$ cat config.mk
export PLATFORM = asap7
export DESIGN_NAME = painter_modes_flat
export DESIGN_NICKNAME = d
export VERILOG_FILES = /design/src/rtl/painter_modes_if.sv /design/src/rtl/painter_modes.sv /design/src/flat_wrapper.sv
export SDC_FILE = /design/constraint.sdc
export NUM_CORES = 1
export LEC_CHECK = 0
export ABC_AREA = 1
export BUFFER_PORTS_ARGS = -buffer_cell BUFx2_ASAP7_75t_R
export CAP_MARGIN = 40
export CORE_AREA = 2 2 12.5 12.7
export CORNER = BC
export CTS_BUF_LIST = BUFx4_ASAP7_75t_R BUFx8_ASAP7_75t_R
export DETAILED_ROUTE_END_ITERATION = 7
export DIE_AREA = 0 0 14.5 14.7
export GPL_TIMING_DRIVEN = 0
export PLACE_DENSITY = 0.77
export SLEW_MARGIN = 25
export SYNTH_ARGS = -nofsm -noshare
export SYNTH_HDL_FRONTEND = slang
export SYNTH_SLANG_ARGS = --single-unit
$ cat constraint.sdc
# times in ps, capacitances in fF
create_clock -name clk -period 240 [get_ports clk]
set_clock_uncertainty 5 [all_clocks]
set_input_delay 36 -clock clk [delete_from_list [all_inputs] [get_ports clk]]
set_output_delay 36 -clock clk [all_outputs]
set_load 5 [all_outputs]
$ cat src/rtl/painter_modes_if.sv
// Pixel request / colour response bundle between the scan logic and painter_modes.
// The scan side drives the master modport; the painter sits on the slave modport.
interface painter_modes_if #(
  parameter int COORD_BITS = 6,
  parameter int FRAME_BITS = 10,
  parameter int CHAN_BITS  = 8
);
  logic [FRAME_BITS-1:0]  frame;
  logic [7:0]             subframe;
  logic [COORD_BITS-1:0]  x;
  logic [COORD_BITS-1:0]  y;
  logic                   req;
  logic [1:0]             mode_sel;
  logic                   mode_load;
  logic [3*CHAN_BITS-1:0] rgb;
  logic                   rgb_valid;
  logic [1:0]             cur_mode;

  modport master (
    output frame, subframe, x, y, req, mode_sel, mode_load,
    input  rgb, rgb_valid, cur_mode
  );

  modport slave (
    input  frame, subframe, x, y, req, mode_sel, mode_load,
    output rgb, rgb_valid, cur_mode
  );
endinterface

$ cat src/rtl/painter_modes.sv
// Two-stage, four-pattern RGB source with frame-aligned mode switching and optional auto-cycling.
// Define PAINTER_DIAG_EN to add a moving diagonal marker on the blue channel in modes 0-2.
module painter_modes #(
  parameter int COORD_BITS  = 6,
  parameter int FRAME_BITS  = 10,
  parameter int CHAN_BITS   = 8,
  parameter int INIT_MODE   = 0,
  parameter int AUTO_FRAMES = 0
) (
  input  logic           clk,
  input  logic           reset,
  painter_modes_if.slave bus
);

  localparam int XW       = COORD_BITS + 2;
  localparam int FS       = (XW > 8) ? XW : 8;
  localparam int CNT_BITS = (AUTO_FRAMES > 1) ? $clog2(AUTO_FRAMES) : 1;
  localparam logic [CNT_BITS-1:0] AUTO_LAST =
    (AUTO_FRAMES > 0) ? CNT_BITS'(AUTO_FRAMES - 1) : '0;

  // ---------------- mode control ----------------
  logic [FRAME_BITS-1:0] frame_q_reg;
  logic [1:0]            cur_mode_reg, cur_mode_next;
  logic                  pend_flag_reg, pend_flag_next;
  logic [1:0]            pend_mode_reg, pend_mode_next;
  logic [CNT_BITS-1:0]   auto_cnt_reg, auto_cnt_next;
  logic                  fc;

  assign fc = (bus.frame != frame_q_reg);

  always_comb begin
    cur_mode_next  = cur_mode_reg;
    pend_flag_next = pend_flag_reg;
    pend_mode_next = pend_mode_reg;
    auto_cnt_next  = auto_cnt_reg;
    if (fc) begin
      if (pend_flag_reg) begin
        cur_mode_next  = pend_mode_reg;
        pend_flag_next = 1'b0;
        auto_cnt_next  = '0;
      end else if (AUTO_FRAMES > 0) begin
        if (auto_cnt_reg == AUTO_LAST) begin
          cur_mode_next = cur_mode_reg + 2'd1;
          auto_cnt_next = '0;
        end else begin
          auto_cnt_next = auto_cnt_reg + CNT_BITS'(1);
        end
      end
    end
    // A load coinciding with a frame change applies the old pending value above
    // and leaves the new request pending for the following change.
    if (bus.mode_load) begin
      pend_mode_next = bus.mode_sel;
      pend_flag_next = 1'b1;
    end
  end

  always_ff @(posedge clk) begin
    if (reset) begin
      frame_q_reg   <= '0;
      cur_mode_reg  <= 2'(INIT_MODE);
      pend_flag_reg <= 1'b0;
      pend_mode_reg <= 2'd0;
      auto_cnt_reg  <= '0;
    end else begin
      frame_q_reg   <= bus.frame;
      cur_mode_reg  <= cur_mode_next;
      pend_flag_reg <= pend_flag_next;
      pend_mode_reg <= pend_mode_next;
      auto_cnt_reg  <= auto_cnt_next;
    end
  end

  // ---------------- stage 1: capture request ----------------
  logic                  valid_s1_reg;
  logic [COORD_BITS-1:0] x_s1_reg, y_s1_reg;
  logic [FS-1:0]         frame_s1_reg;
  logic [7:0]            sub_s1_reg;
  logic [1:0]            mode_s1_reg;

  always_ff @(posedge clk) begin
    if (reset) begin
      valid_s1_reg <= 1'b0;
      x_s1_reg     <= '0;
      y_s1_reg     <= '0;
      frame_s1_reg <= '0;
      sub_s1_reg   <= '0;
      mode_s1_reg  <= 2'd0;
    end else begin
      valid_s1_reg <= bus.req;
      if (bus.req) begin
        x_s1_reg     <= bus.x;
        y_s1_reg     <= bus.y;
        frame_s1_reg <= bus.frame[FS-1:0];
        sub_s1_reg   <= bus.subframe;
        mode_s1_reg  <= cur_mode_reg;
      end
    end
  end

  // ---------------- pattern math ----------------
  // The tile pattern only looks at bits [6:0] of the wrapped sums.
  logic [6:0] xx, yy;
  logic       blank;

  assign xx    = 7'({2'b00, x_s1_reg} + frame_s1_reg[XW-1:0]);
  assign yy    = 7'({2'b00, y_s1_reg} + {2'b00, frame_s1_reg[XW-1:2]});
  assign blank = ~(xx[3] & yy[3]);

  logic [CHAN_BITS-1:0] rep_x, rep_y;
  logic [CHAN_BITS-1:0] red_grad, grn_grad, blu_grad, sub_just;

  // rep(): 3-bit value repeated MSB-first; grad/sub: MSB-justified fields.
  for (genvar gi = 0; gi < CHAN_BITS; gi++) begin : g_bit
    localparam int J = CHAN_BITS - 1 - gi;
    assign rep_x[gi] = xx[2 - (J % 3)];
    assign rep_y[gi] = yy[2 - (J % 3)];
    if (COORD_BITS - CHAN_BITS + gi >= 0) begin : g_coord
      assign red_grad[gi] = x_s1_reg[COORD_BITS - CHAN_BITS + gi];
      assign grn_grad[gi] = y_s1_reg[COORD_BITS - CHAN_BITS + gi];
    end else begin : g_coord_pad
      assign red_grad[gi] = 1'b0;
      assign grn_grad[gi] = 1'b0;
    end
    if (8 - CHAN_BITS + gi >= 0) begin : g_byte
      assign blu_grad[gi] = frame_s1_reg[8 - CHAN_BITS + gi];
      assign sub_just[gi] = sub_s1_reg[8 - CHAN_BITS + gi];
    end else begin : g_byte_pad
      assign blu_grad[gi] = 1'b0;
      assign sub_just[gi] = 1'b0;
    end
  end

  logic [CHAN_BITS-1:0] tile [3];
  logic [CHAN_BITS-1:0] bars [3];

  for (genvar gi = 0; gi < 3; gi++) begin : g_chan
    assign tile[gi] = blank ? '0 :
                      ((yy[4 + gi] ? rep_y : '0) | (xx[4 + gi] ? rep_x : '0));
    assign bars[gi] = {CHAN_BITS{x_s1_reg[COORD_BITS - 3 + gi]}};
  end

`ifdef PAINTER_DIAG_EN
  logic diag_hit;
  assign diag_hit = ((x_s1_reg ^ frame_s1_reg[XW-1:2]) == y_s1_reg);
`endif

  logic [CHAN_BITS-1:0]   red_n, grn_n, blu_n;
  logic [3*CHAN_BITS-1:0] rgb_next;

  always_comb begin
    red_n = '0;
    grn_n = '0;
    blu_n = '0;
    unique case (mode_s1_reg)
      2'd0: begin
        red_n = tile[0];
        grn_n = tile[1];
        blu_n = tile[2];
      end
      2'd1: begin
        red_n = bars[0];
        grn_n = bars[1];
        blu_n = bars[2];
      end
      2'd2: begin
        red_n = red_grad;
        grn_n = grn_grad;
        blu_n = blu_grad;
      end
      default: begin
        red_n = sub_just;
        grn_n = sub_just;
        blu_n = sub_just;
      end
    endcase
`ifdef PAINTER_DIAG_EN
    if (diag_hit && (mode_s1_reg != 2'd3)) begin
      blu_n = '1;
    end
`endif
    rgb_next = {blu_n, grn_n, red_n};
  end

  // ---------------- stage 2: output register ----------------
  logic [3*CHAN_BITS-1:0] rgb_reg;
  logic                   rgb_valid_reg;

  always_ff @(posedge clk) begin
    if (reset) begin
      rgb_reg       <= '0;
      rgb_valid_reg <= 1'b0;
    end else begin
      rgb_valid_reg <= valid_s1_reg;
      if (valid_s1_reg) begin
        rgb_reg <= rgb_next;
      end
    end
  end

  assign bus.rgb       = rgb_reg;
  assign bus.rgb_valid = rgb_valid_reg;
  assign bus.cur_mode  = cur_mode_reg;

endmodule

$ cat src/flat_wrapper.sv
// flat-port wrapper written by rule: the top's interface ports become plain ports
module painter_modes_flat 
#(
  parameter int COORD_BITS  = 6,
  parameter int FRAME_BITS  = 10,
  parameter int CHAN_BITS   = 8,
  parameter int INIT_MODE   = 0,
  parameter int AUTO_FRAMES = 0
)
  (clk, reset, bus_frame, bus_subframe, bus_x, bus_y, bus_req, bus_mode_sel, bus_mode_load, bus_rgb, bus_rgb_valid, bus_cur_mode);
  painter_modes_if #(.COORD_BITS(COORD_BITS), .FRAME_BITS(FRAME_BITS), .CHAN_BITS(CHAN_BITS)) bus_i ();
  input  logic clk;
  input  logic reset;
  input wire logic [$bits(bus_i.frame)-1:0] bus_frame;
  input wire logic [$bits(bus_i.subframe)-1:0] bus_subframe;
  input wire logic [$bits(bus_i.x)-1:0] bus_x;
  input wire logic [$bits(bus_i.y)-1:0] bus_y;
  input wire logic [$bits(bus_i.req)-1:0] bus_req;
  input wire logic [$bits(bus_i.mode_sel)-1:0] bus_mode_sel;
  input wire logic [$bits(bus_i.mode_load)-1:0] bus_mode_load;
  output wire logic [$bits(bus_i.rgb)-1:0] bus_rgb;
  output wire logic [$bits(bus_i.rgb_valid)-1:0] bus_rgb_valid;
  output wire logic [$bits(bus_i.cur_mode)-1:0] bus_cur_mode;
  assign bus_i.frame = bus_frame;
  assign bus_i.subframe = bus_subframe;
  assign bus_i.x = bus_x;
  assign bus_i.y = bus_y;
  assign bus_i.req = bus_req;
  assign bus_i.mode_sel = bus_mode_sel;
  assign bus_i.mode_load = bus_mode_load;
  assign bus_rgb = bus_i.rgb;
  assign bus_rgb_valid = bus_i.rgb_valid;
  assign bus_cur_mode = bus_i.cur_mode;
  painter_modes #(.COORD_BITS(COORD_BITS), .FRAME_BITS(FRAME_BITS), .CHAN_BITS(CHAN_BITS), .INIT_MODE(INIT_MODE), .AUTO_FRAMES(AUTO_FRAMES)) u_core (.clk(clk), .reset(reset), .bus(bus_i));
endmodule
* Word level (Yosys, flattened, before mapping)
Index checks and enable logic that the tools add are counted.
Cells by class: add/sub/neg operators 2, eq/ne operators 3, muxes and demuxes 14, bitwise gates (word level) 4, reductions and logical operators 3
Operator list (number):
- $mux 8 | 9
- $pmux 8 s3 | 3
- $or 8x8->8 | 3
- $ne 10x10->1 | 1
- $add 6x6->7 | 1
- $add 6x7->7 | 1
- $eq 2x1->1 const B | 1
- $eq 2x2->1 const B | 1
- $logic_not 2->1 | 1
- $mux 1 | 2
- $reduce_and 2->1 | 1
- $reduce_bool 2->1 | 1
- $and 1x1->1 | 1
Word-level totals: flip-flop bits (word level) 71, bits of input ports 36, output and inout bits 27

* Depth between registers and ports, before layout
Gate-level depths: netlist (run 1).
depth in word-level cells 5, mapped depth 11, gate-level depth less buffers 10

* Worst setup path after synthesis (run 1)
No wires, ideal clock.
kind register to register, start point register u_core.x_s1_reg[0], end point register u_core.rgb_reg[16] (netlist: u_core.bus.rgb[16]), arrival 189.6 ps, required time 224.0 ps, slack 34.4 ps, cell stages (with the launch flop) 9, buffers on the path 0, clock period less this slack 205.6 ps, cell sequence DFFHQNx1 -> NOR2x2 -> FAx1 -> NOR2x1 -> NAND3x1 -> AO21x1 -> AOI21x1 -> OAI21x1 -> AOI21x1
Between the ends: longest elaborated chain between the ends 5
Ends and longest elaborated chain:
- from (decl) | RTL line painter_modes.sv:76 | logic [COORD_BITS-1:0] x_s1_reg, y_s1_reg;
- from (signal assigned) | RTL line painter_modes.sv:92 | x_s1_reg <= bus.x;
- $add 6x7->7 (*) | RTL line painter_modes.sv:106 | assign xx = 7'({2'b00, x_s1_reg} + frame_s1_reg[XW-1:0]);
- $mux 8 | RTL line painter_modes.sv:139 | ((yy[4 + gi] ? rep_y : '0) | (xx[4 + gi] ? rep_x : '0));
- $or 8x8->8 | RTL line painter_modes.sv:139
- $mux 8 (*) | RTL line painter_modes.sv:138 | assign tile[gi] = blank ? '0 :
- $pmux 8 s3 (*) | RTL line painter_modes.sv:155 | unique case (mode_s1_reg)
- to (signal assigned) | RTL line painter_modes.sv:196 | rgb_reg <= rgb_next;
- to (decl) | RTL line painter_modes.sv:186 | logic [3*CHAN_BITS-1:0] rgb_reg;
Every way passes the cells marked *; elsewhere a longest branch is shown, timed or not. A chain may end at the register's enable or synchronous reset.

* Final worst setup path (run 1)
Same ends and word-level chain as after synthesis.

==> out/metrics.sh, run 1 <==
RUN_STATUS='completed'
SYN_AREA_UM2=59.0
CORE.ROWCOUNT=39
SYNTH.YOSYS.WARNINGS=1
HOLD-PATH-ENDPOINT='u_core.frame_q_reg[0]$_SDFF_PP0_'
CRITICAL-PATH-MAX-STAGE-DELAY_PS=57
TIMING.CRITICAL_PATH.REQUIRED_PS=273
HOLD_DEPTH=2
SYNTHTOLAYOUTAREAGROWTH_PCT=18.0
NUM_IO_PINS=63
POST-ROUTE-UTIL=0.635
PLACED_CELLS_INCL_TAPS=636
R2R-END='u_core.bus.rgb[16]$_SDFFE_PP0P_'
FILLERINSTANCES=588
CELL_AREA_PLACED_UM2=65.7
TIMING.HOLD.WORST.START='reset'
TIMING_WORST_SETUP_PATH_TYPE='reg2reg'
YOSYS.CELL_TYPES.COUNT=29
CTS_REPAIR_RESIZE_COUNT=0
CP_CELL_SEQUENCE='NOR2x2 -> FAx1 -> NOR2x1 -> NAND3x1 -> NAND3x1 -> AOI21x1 -> OAI21x1 -> AOI21x1'
PATH_MAX_FANOUT=4
CLOCK-ROOT-BUFFER='BUFx4'
SYNTH-SEQ-AREA-SHARE=0.351
TIMING.MAX_SLEW.REL_SLACK=0.786
ROUTED-VIA-COUNT=4389
SYNTH.FF_LATCH_COUNT=71
FLOORPLAN.INITIALDENSITY=0.538
FF_LATCH_AREA_UM2=20.7
DEPTH_OF_THE_WORST_REGISTER_TO_REGISTER_PATH=8
LEAK_PWR_nW=41.8
CP_DATA_ARRIVAL_TIME_PS=255
CTS.HTREE.LEVELS=3
RRSETUPSLACK_PS=19
HOLD_VIOLATIONS=0
MAX_CAP_VIOLATIONS=0
DIE_WIDTH_UM=14.5
SYNTHESIS.AREA_PER_INSTANCE_UM2=0.119
GLOBALROUTE.TOTALOVERFLOW=0
POWER-PER-CELL-AREA_mW_PER_MM2=15900
FINALSETUPVIOLCOUNT=0
CLOCKBUFFERDEPTH=2
GRT_PASS1_VIAS=4090
DIE_FOOTPRINT_UM2=213
CRIT_FAMILY='simple AND/OR/NAND/NOR gates'
PLACEMENT.SETUP.WORST_SLACK_PS=7.36
P_TOTAL_mW=1.11
WORST_R2R_STARTPOINT='u_core.x_s1_reg[0]$_SDFFE_PP0P_'
POST_ROUTE_CELLS_DRIVE_ABOVE_1_SHARE=0.421
MULTI_INPUT_AREA_UM2=31.8
VDD_IR_DROP_MAX_mV=4.66
SYNTH_FP_NETS=536
DR.FIRST_ITER.DRC_COUNT=54
FINAL_PERIOD_MINUS_WORST_SETUP_SLACK_PS=221
GRT_USE_TOTAL=0.0720
FINAL_CRITICAL_PATH_SETUP_SLACK_PS=18.5
DRV_SLEW=0
MAX_FREQ_GHz=4.52
MOST_USED_DFF_POST_SYNTH='DFFHQNx1'
CRITICAL_PATH.N_BUFFERS_INVERTERS=0
DETAILEDROUTE.FIRSTPASSITERATIONCOUNT=4
DETAIL_ROUTE.VIAS_PER_CELL=6.44
TRITONCTS.NUM_BUFFERS=9
SYNTHARSTFLOPSHARE=0
DIE_HEIGHT_UM=14.7
ANTENNA_VIOLATING_NETS_POST_ROUTE=0
CLK_PIN_SLEW_WORST_PATHS_PS=17
RESIDUAL_DRC=0
PLACE.DETAILED.HPWL_UM=1010
GRT_MAX_DEGREE=12
CTS_SINKS=71
WL_PER_CELL_UM=1.83
PORTBUFFERS=60
FINAL-INSTANCE-COUNT-EXCL-FILL=682
TIGHTEST_SLEW_PS=68.4
ANTENNA_CELLS=0
WORST_PATH_MAX_DELAY_CELL='DFFHQNx1'
GLOBAL_ROUTE_WIRE_LENGTH_BEFORE_REPAIR_UM=1990
FINAL_HOLD_SLACK_PS=3.12
GP_CONGESTION=0.587
TIMING.CRITICAL_PATH.FROM_TYPE='flip-flop'
LARGEST_REGISTER_FFS=24
POSTROUTEWIRELENGTH_UM=1250
FINAL_MIN_PERIOD_OVER_CLOCK_PERIOD=0.923
NETS=638
GRT_SETUP_UNREPAIRED='false'
CRITPATHCAPTURETYPE='flip-flop'
TRITONCTS='built'
POST-ROUTE-CELL-AREA_UM2=69.6
NETLIST_INSTANCES=498
SETUP_TOTAL_NEGATIVE_SLACK_PS=0
FP.COREAREA_UM2=110
WORSTHOLDPATHTYPE='in2reg'
WORSTSKEWPAIRLATENCY_PS=46
==> routing by layer <==
layer  track usage  vias to the layer above  wire, um
M1               -                     1781         -
M4          0.0247                       43       118
M2           0.154                     2325       472
M7               0                        -         0
M6               0                        0         0
M3           0.146                      240       614
M5          0.0253                        0        41
==> Yosys cell counts (2+ instances only) <==
cell      number  area share
AND2x2        10       0.015
AND3x1         8       0.012
AND4x1         3      0.0052
AO21x1        14       0.021
AOI211x1       4       0.012
AOI21x1       46       0.091
BUFx2         18       0.022
BUFx6f         3      0.0074
DFFHQNx1      71        0.35
FAx1           2      0.0069
INVx1        106       0.079
MAJx2          3      0.0067
NAND2x1       45       0.067
NAND3x1        2      0.0054
NOR2x1        28       0.041
NOR2x2         3      0.0074
OA211x2       13       0.026
OA21x2        81        0.14
OAI21x1       16       0.032
XNOR2x2        5       0.014
XOR2x2         9       0.024
==> repair_timing <==
item	CTS	global route
hold endpoints to repair	30	0
setup buffers	0	3
setup endpoints to repair	0	2
hold buffers	28	0
==> cell usage in the layout (no fill, tap or decap), types with 2 or more instances in the layout <==
master,count
NAND2x1,45
FAx1,2
BUFx8,2
AOI21x1,46
BUFx6f,3
AND3x1,8
DFFHQNx1,71
XOR2x2,9
OAI21x1,16
AND2x2,10
OA211x2,13
NAND3x1,2
BUFx4,11
BUFx2,106
AOI211x1,4
XNOR2x2,5
NOR2x2,3
MAJx2,3
NOR2x1,28
AND4x1,3
AO21x1,14
INVx1,106
BUFx3,4
OA21x2,81
==> report_power, final <==
| part | internal [mW] | switching [mW] | total, mW |
|---|---|---|---|
| clock | 0.152 | 0.159 | 0.311 |
| combinational | 0.135 | 0.166 | 0.301 |
| sequential | 0.475 | 0.0193 | 0.494 |
| total | 0.762 | 0.344 | 1.11 |
==> cells by family (layout without fill, tap and decap cells) <==
logic type               Yosys count  after routing  synth area share
buffers and inverters            129            235             0.111
XOR/XNOR                          16             16            0.0440
AND/OR/NAND/NOR                  102            102             0.158
AO/OA/AOI/OAI                    175            175             0.323
adder cells (fa/ha/maj)            5              5            0.0136
flip-flops                        71             71             0.351
==> area by class of cell <==
class	instances	area share
buffer	22	0.0264
clock buffer	13	0.0211
clock inverter	2	0.00272
inverter	107	0.0674
multi-input combinational	298	0.457
sequential	71	0.297
tap	78	0.0327
timing repair buffer	91	0.0959
==> worst max-delay path by stage <==
stage | startpoint | endpoint | slack (ps) | depth (start not counted)
finish | u_core.x_s1_reg[0]$_SDFFE_PP0P_ | u_core.bus.rgb[16]$_SDFFE_PP0P_ | 19 | 8
global route | u_core.x_s1_reg[0]$_SDFFE_PP0P_ | u_core.bus.rgb[22]$_SDFFE_PP0P_ | 10 | 8
CTS | u_core.x_s1_reg[0]$_SDFFE_PP0P_ | u_core.bus.rgb[6]$_SDFFE_PP0P_ | 8 | 7
detailed placement | u_core.x_s1_reg[0]$_SDFFE_PP0P_ | u_core.bus.rgb[6]$_SDFFE_PP0P_ | 7 | 7
global placement | u_core.x_s1_reg[0]$_SDFFE_PP0P_ | u_core.bus.rgb[6]$_SDFFE_PP0P_ | 11 | 7
floorplan | u_core.x_s1_reg[0]$_SDFFE_PP0P_ | u_core.bus.rgb[16]$_SDFFE_PP0P_ | 34 | 8
No activity file was read; power rests on OpenSTA's default activity.
==> run 2, diff against run 1 <==
--- a/config.mk
+++ b/config.mk
@@ -8,13 +8,13 @@
 export ABC_AREA = 1
 export BUFFER_PORTS_ARGS = -buffer_cell BUFx2_ASAP7_75t_R
 export CAP_MARGIN = 40
-export CORE_AREA = 2 2 12.5 12.7
+export CORE_AREA = 2 2 15.1 15.3
 export CORNER = BC
 export CTS_BUF_LIST = BUFx4_ASAP7_75t_R BUFx8_ASAP7_75t_R
 export DETAILED_ROUTE_END_ITERATION = 7
-export DIE_AREA = 0 0 14.5 14.7
+export DIE_AREA = 0 0 17.1 17.3
 export GPL_TIMING_DRIVEN = 0
-export PLACE_DENSITY = 0.77
+export RECOVER_POWER = 100
 export SLEW_MARGIN = 25
 export SYNTH_ARGS = -nofsm -noshare
 export SYNTH_HDL_FRONTEND = slang
==> out/metrics.sh, run 2 (synthesis gave the netlist of run 1 again) <==
DIE_WIDTH_UM=17.1  # +18%
WL_PER_CELL_UM=1.89  # +3.6%
ANTENNA_VIOLATING_NETS_POST_ROUTE=0  # unchanged
FINAL_PERIOD_MINUS_WORST_SETUP_SLACK_PS=227  # +5.88 ps
SYNTHTOLAYOUTAREAGROWTH_PCT=19.3
NUM_IO_PINS=63  # unchanged
TIMING.CRITICAL_PATH.REQUIRED_PS=273  # about the same
POST_ROUTE_CELLS_DRIVE_ABOVE_1_SHARE=0.424  # +0.00381
ROUTED-VIA-COUNT=4339  # -1.1%
FINAL-INSTANCE-COUNT-EXCL-FILL=704  # +3.2%
DRV_SLEW=0  # unchanged
HOLD_VIOLATIONS=0  # unchanged
WORSTSKEWPAIRLATENCY_PS=48  # +2 ps
GRT_MAX_DEGREE=13  # +1
MOSTFREQUENTLAYOUTCELL='BUFx2'
DIE_FOOTPRINT_UM2=296  # +39%
DETAIL_ROUTE.VIAS_PER_CELL=6.16  # -4.2%
TIMING.MAX_SLEW.REL_SLACK=0.753  # -0.0337
FINALSETUPVIOLCOUNT=0  # unchanged
HOLD_DEPTH=3  # +1
CTS.REPAIR_TIMING.SETUP_BUFFER_COUNT=0  # unchanged
VDD_IR_DROP_MAX_mV=4.45  # -4.6%
DEPTH_OF_THE_WORST_REGISTER_TO_REGISTER_PATH=7  # -1
DR.FIRST_ITER.DRC_COUNT=96  # +78%
TIMING.CRITICAL_PATH.FROM_TYPE='flip-flop'
CELL_AREA_PLACED_UM2=66.2  # +0.80%
POST-ROUTE-UTIL=0.417  # -0.217
GLOBAL_ROUTE_WIRE_LENGTH_BEFORE_REPAIR_UM=2050  # +3.0%
POST-ROUTE-CELL-AREA_UM2=70.4  # +1.1%
FLOORPLAN.INITIALDENSITY=0.350  # -0.188
TIMING.HOLD.WORST.START='bus_frame[8]'
FINAL_CRITICAL_PATH_SETUP_SLACK_PS=12.7  # -5.88 ps
CLOCK-ROOT-BUFFER='BUFx4'
CP_DATA_ARRIVAL_TIME_PS=261  # +6 ps
WORST_R2R_STARTPOINT='u_core.x_s1_reg[0]$_SDFFE_PP0P_'
RRSETUPSLACK_PS=13  # -6 ps
TRITONCTS.NUM_BUFFERS=9  # unchanged
CTS.HTREE.LEVELS=3  # unchanged
CTS_SINKS=71  # unchanged
FINAL_MIN_PERIOD_OVER_CLOCK_PERIOD=0.947  # +0.0245
POSTROUTEWIRELENGTH_UM=1330  # +7.0%
LAYOUT_COMMON_CELLS='112 x BUFx2, 106 x INVx1, 81 x OA21x2'
GRT_USE_TOTAL=0.0546  # -0.0174
GLOBALROUTE.TOTALOVERFLOW=0  # unchanged
PATH_MAX_FANOUT=4  # unchanged
NETS=641  # +0.47%
TIMING_WORST_SETUP_PATH_TYPE='reg2reg'
PORTBUFFERS=60  # unchanged
CRITPATHCAPTURETYPE='flip-flop'
CLOCKBUFFERDEPTH=2  # unchanged
CTS_HOLD_BUF=28  # unchanged
MAX_FREQ_GHz=4.40  # -2.6%
CTS_REPAIR_RESIZE_COUNT=0  # unchanged
POWER-PER-CELL-AREA_mW_PER_MM2=15700  # -0.84%
DETAILEDROUTE.FIRSTPASSITERATIONCOUNT=3  # -1
PLACE.DETAILED.HPWL_UM=1100  # +8.7%
WORSTHOLDPATHTYPE='in2reg'
LEAK_PWR_nW=41.9  # +0.16%
R2R-END='u_core.bus.rgb[3]$_SDFFE_PP0P_'
GP_CONGESTION=0.591  # +0.54%
CLK_PIN_SLEW_WORST_PATHS_PS=18  # +2 ps
P_TOTAL_mW=1.11  # +0.24%
RESIDUAL_DRC=0  # unchanged
ANTENNA_CELLS=0  # unchanged
TIGHTEST_SLEW_PS=79.2  # +10.8 ps
HOLD-PATH-ENDPOINT='u_core.frame_q_reg[8]$_SDFF_PP0_'
GRT_SETUP_UNREPAIRED='false'
MAX_CAP_VIOLATIONS=0  # unchanged
FP.COREAREA_UM2=169  # +54%
DIE_HEIGHT_UM=17.3  # +18%
LARGEST_REGISTER_FFS=24  # unchanged
CORE.ROWCOUNT=48  # +23%
RUN_STATUS='completed'
FINAL_HOLD_SLACK_PS=6.89  # +3.77 ps
SETUP_TOTAL_NEGATIVE_SLACK_PS=0  # unchanged
GRT_PASS1_VIAS=4081  # -0.22%
TRITONCTS='built'
PLACED_CELLS_INCL_TAPS=654  # +2.8%
PLACEMENT.SETUP.WORST_SLACK_PS=11.1  # +3.75 ps
[run 2: cell types whose count changed in the layout (fill, tap and decap cells not counted)]
cell	change
BUFx4	-1
BUFx2	+6
INVx2	+1
INVx4	+2
BUFx3	-3
INVx3	-1
[run 2: how the worst max path moves through the flow]
stage / to / start / slack, ps
3_5_place_dp: u_core.bus.rgb[3]$_SDFFE_PP0P_ / u_core.blu_grad[1]$_SDFFE_PP0P_ / 11
6_report: u_core.bus.rgb[3]$_SDFFE_PP0P_ / u_core.x_s1_reg[0]$_SDFFE_PP0P_ / 13
3_3_place_gp: u_core.bus.rgb[3]$_SDFFE_PP0P_ / u_core.blu_grad[1]$_SDFFE_PP0P_ / 10
2_1_floorplan: u_core.bus.rgb[16]$_SDFFE_PP0P_ / u_core.x_s1_reg[0]$_SDFFE_PP0P_ / 34
4_1_cts: u_core.bus.rgb[3]$_SDFFE_PP0P_ / u_core.blu_grad[1]$_SDFFE_PP0P_ / 12
5_1_grt: u_core.bus.rgb[3]$_SDFFE_PP0P_ / u_core.blu_grad[1]$_SDFFE_PP0P_ / 2
[run 2: final cells by class]
| type | count | area [um2] |
|---|---|---|
| buffer | 22 | 1.84 |
| clock buffer | 12 | 1.37 |
| clock inverter | 4 | 0.350 |
| fill | 861 | 98.3 |
| inverter | 107 | 4.69 |
| multi-input combinational | 298 | 31.8 |
| sequential | 71 | 20.7 |
| tap | 96 | 2.80 |
| timing repair buffer | 94 | 6.85 |
[run 2: where the power goes]
group / leakage, nW / switching [mW] / internal, mW
logic: 29.2 / 0.166 / 0.133
clock network: 1.33 / 0.169 / 0.147
registers: 11.4 / 0.0191 / 0.474
total: 41.9 / 0.354 / 0.754
[run 2: metal layers]
layer,vias up,track usage,routed length [um]
M6,0,0,0
M4,34,0.0244,114
M7,-,0,0
M5,0,0.0186,49
M1,1789,-,-
M3,187,0.103,607
M2,2329,0.120,563
[run 2: worst max-delay path: stages, from the launching register on]
cell and delay (ps):
DFFHQNx1 55, NOR2x2 19, FAx1 67, INVx1 20, OAI21x1 12, NAND2x1 12
AOI21x1 14, AOI21x1 11
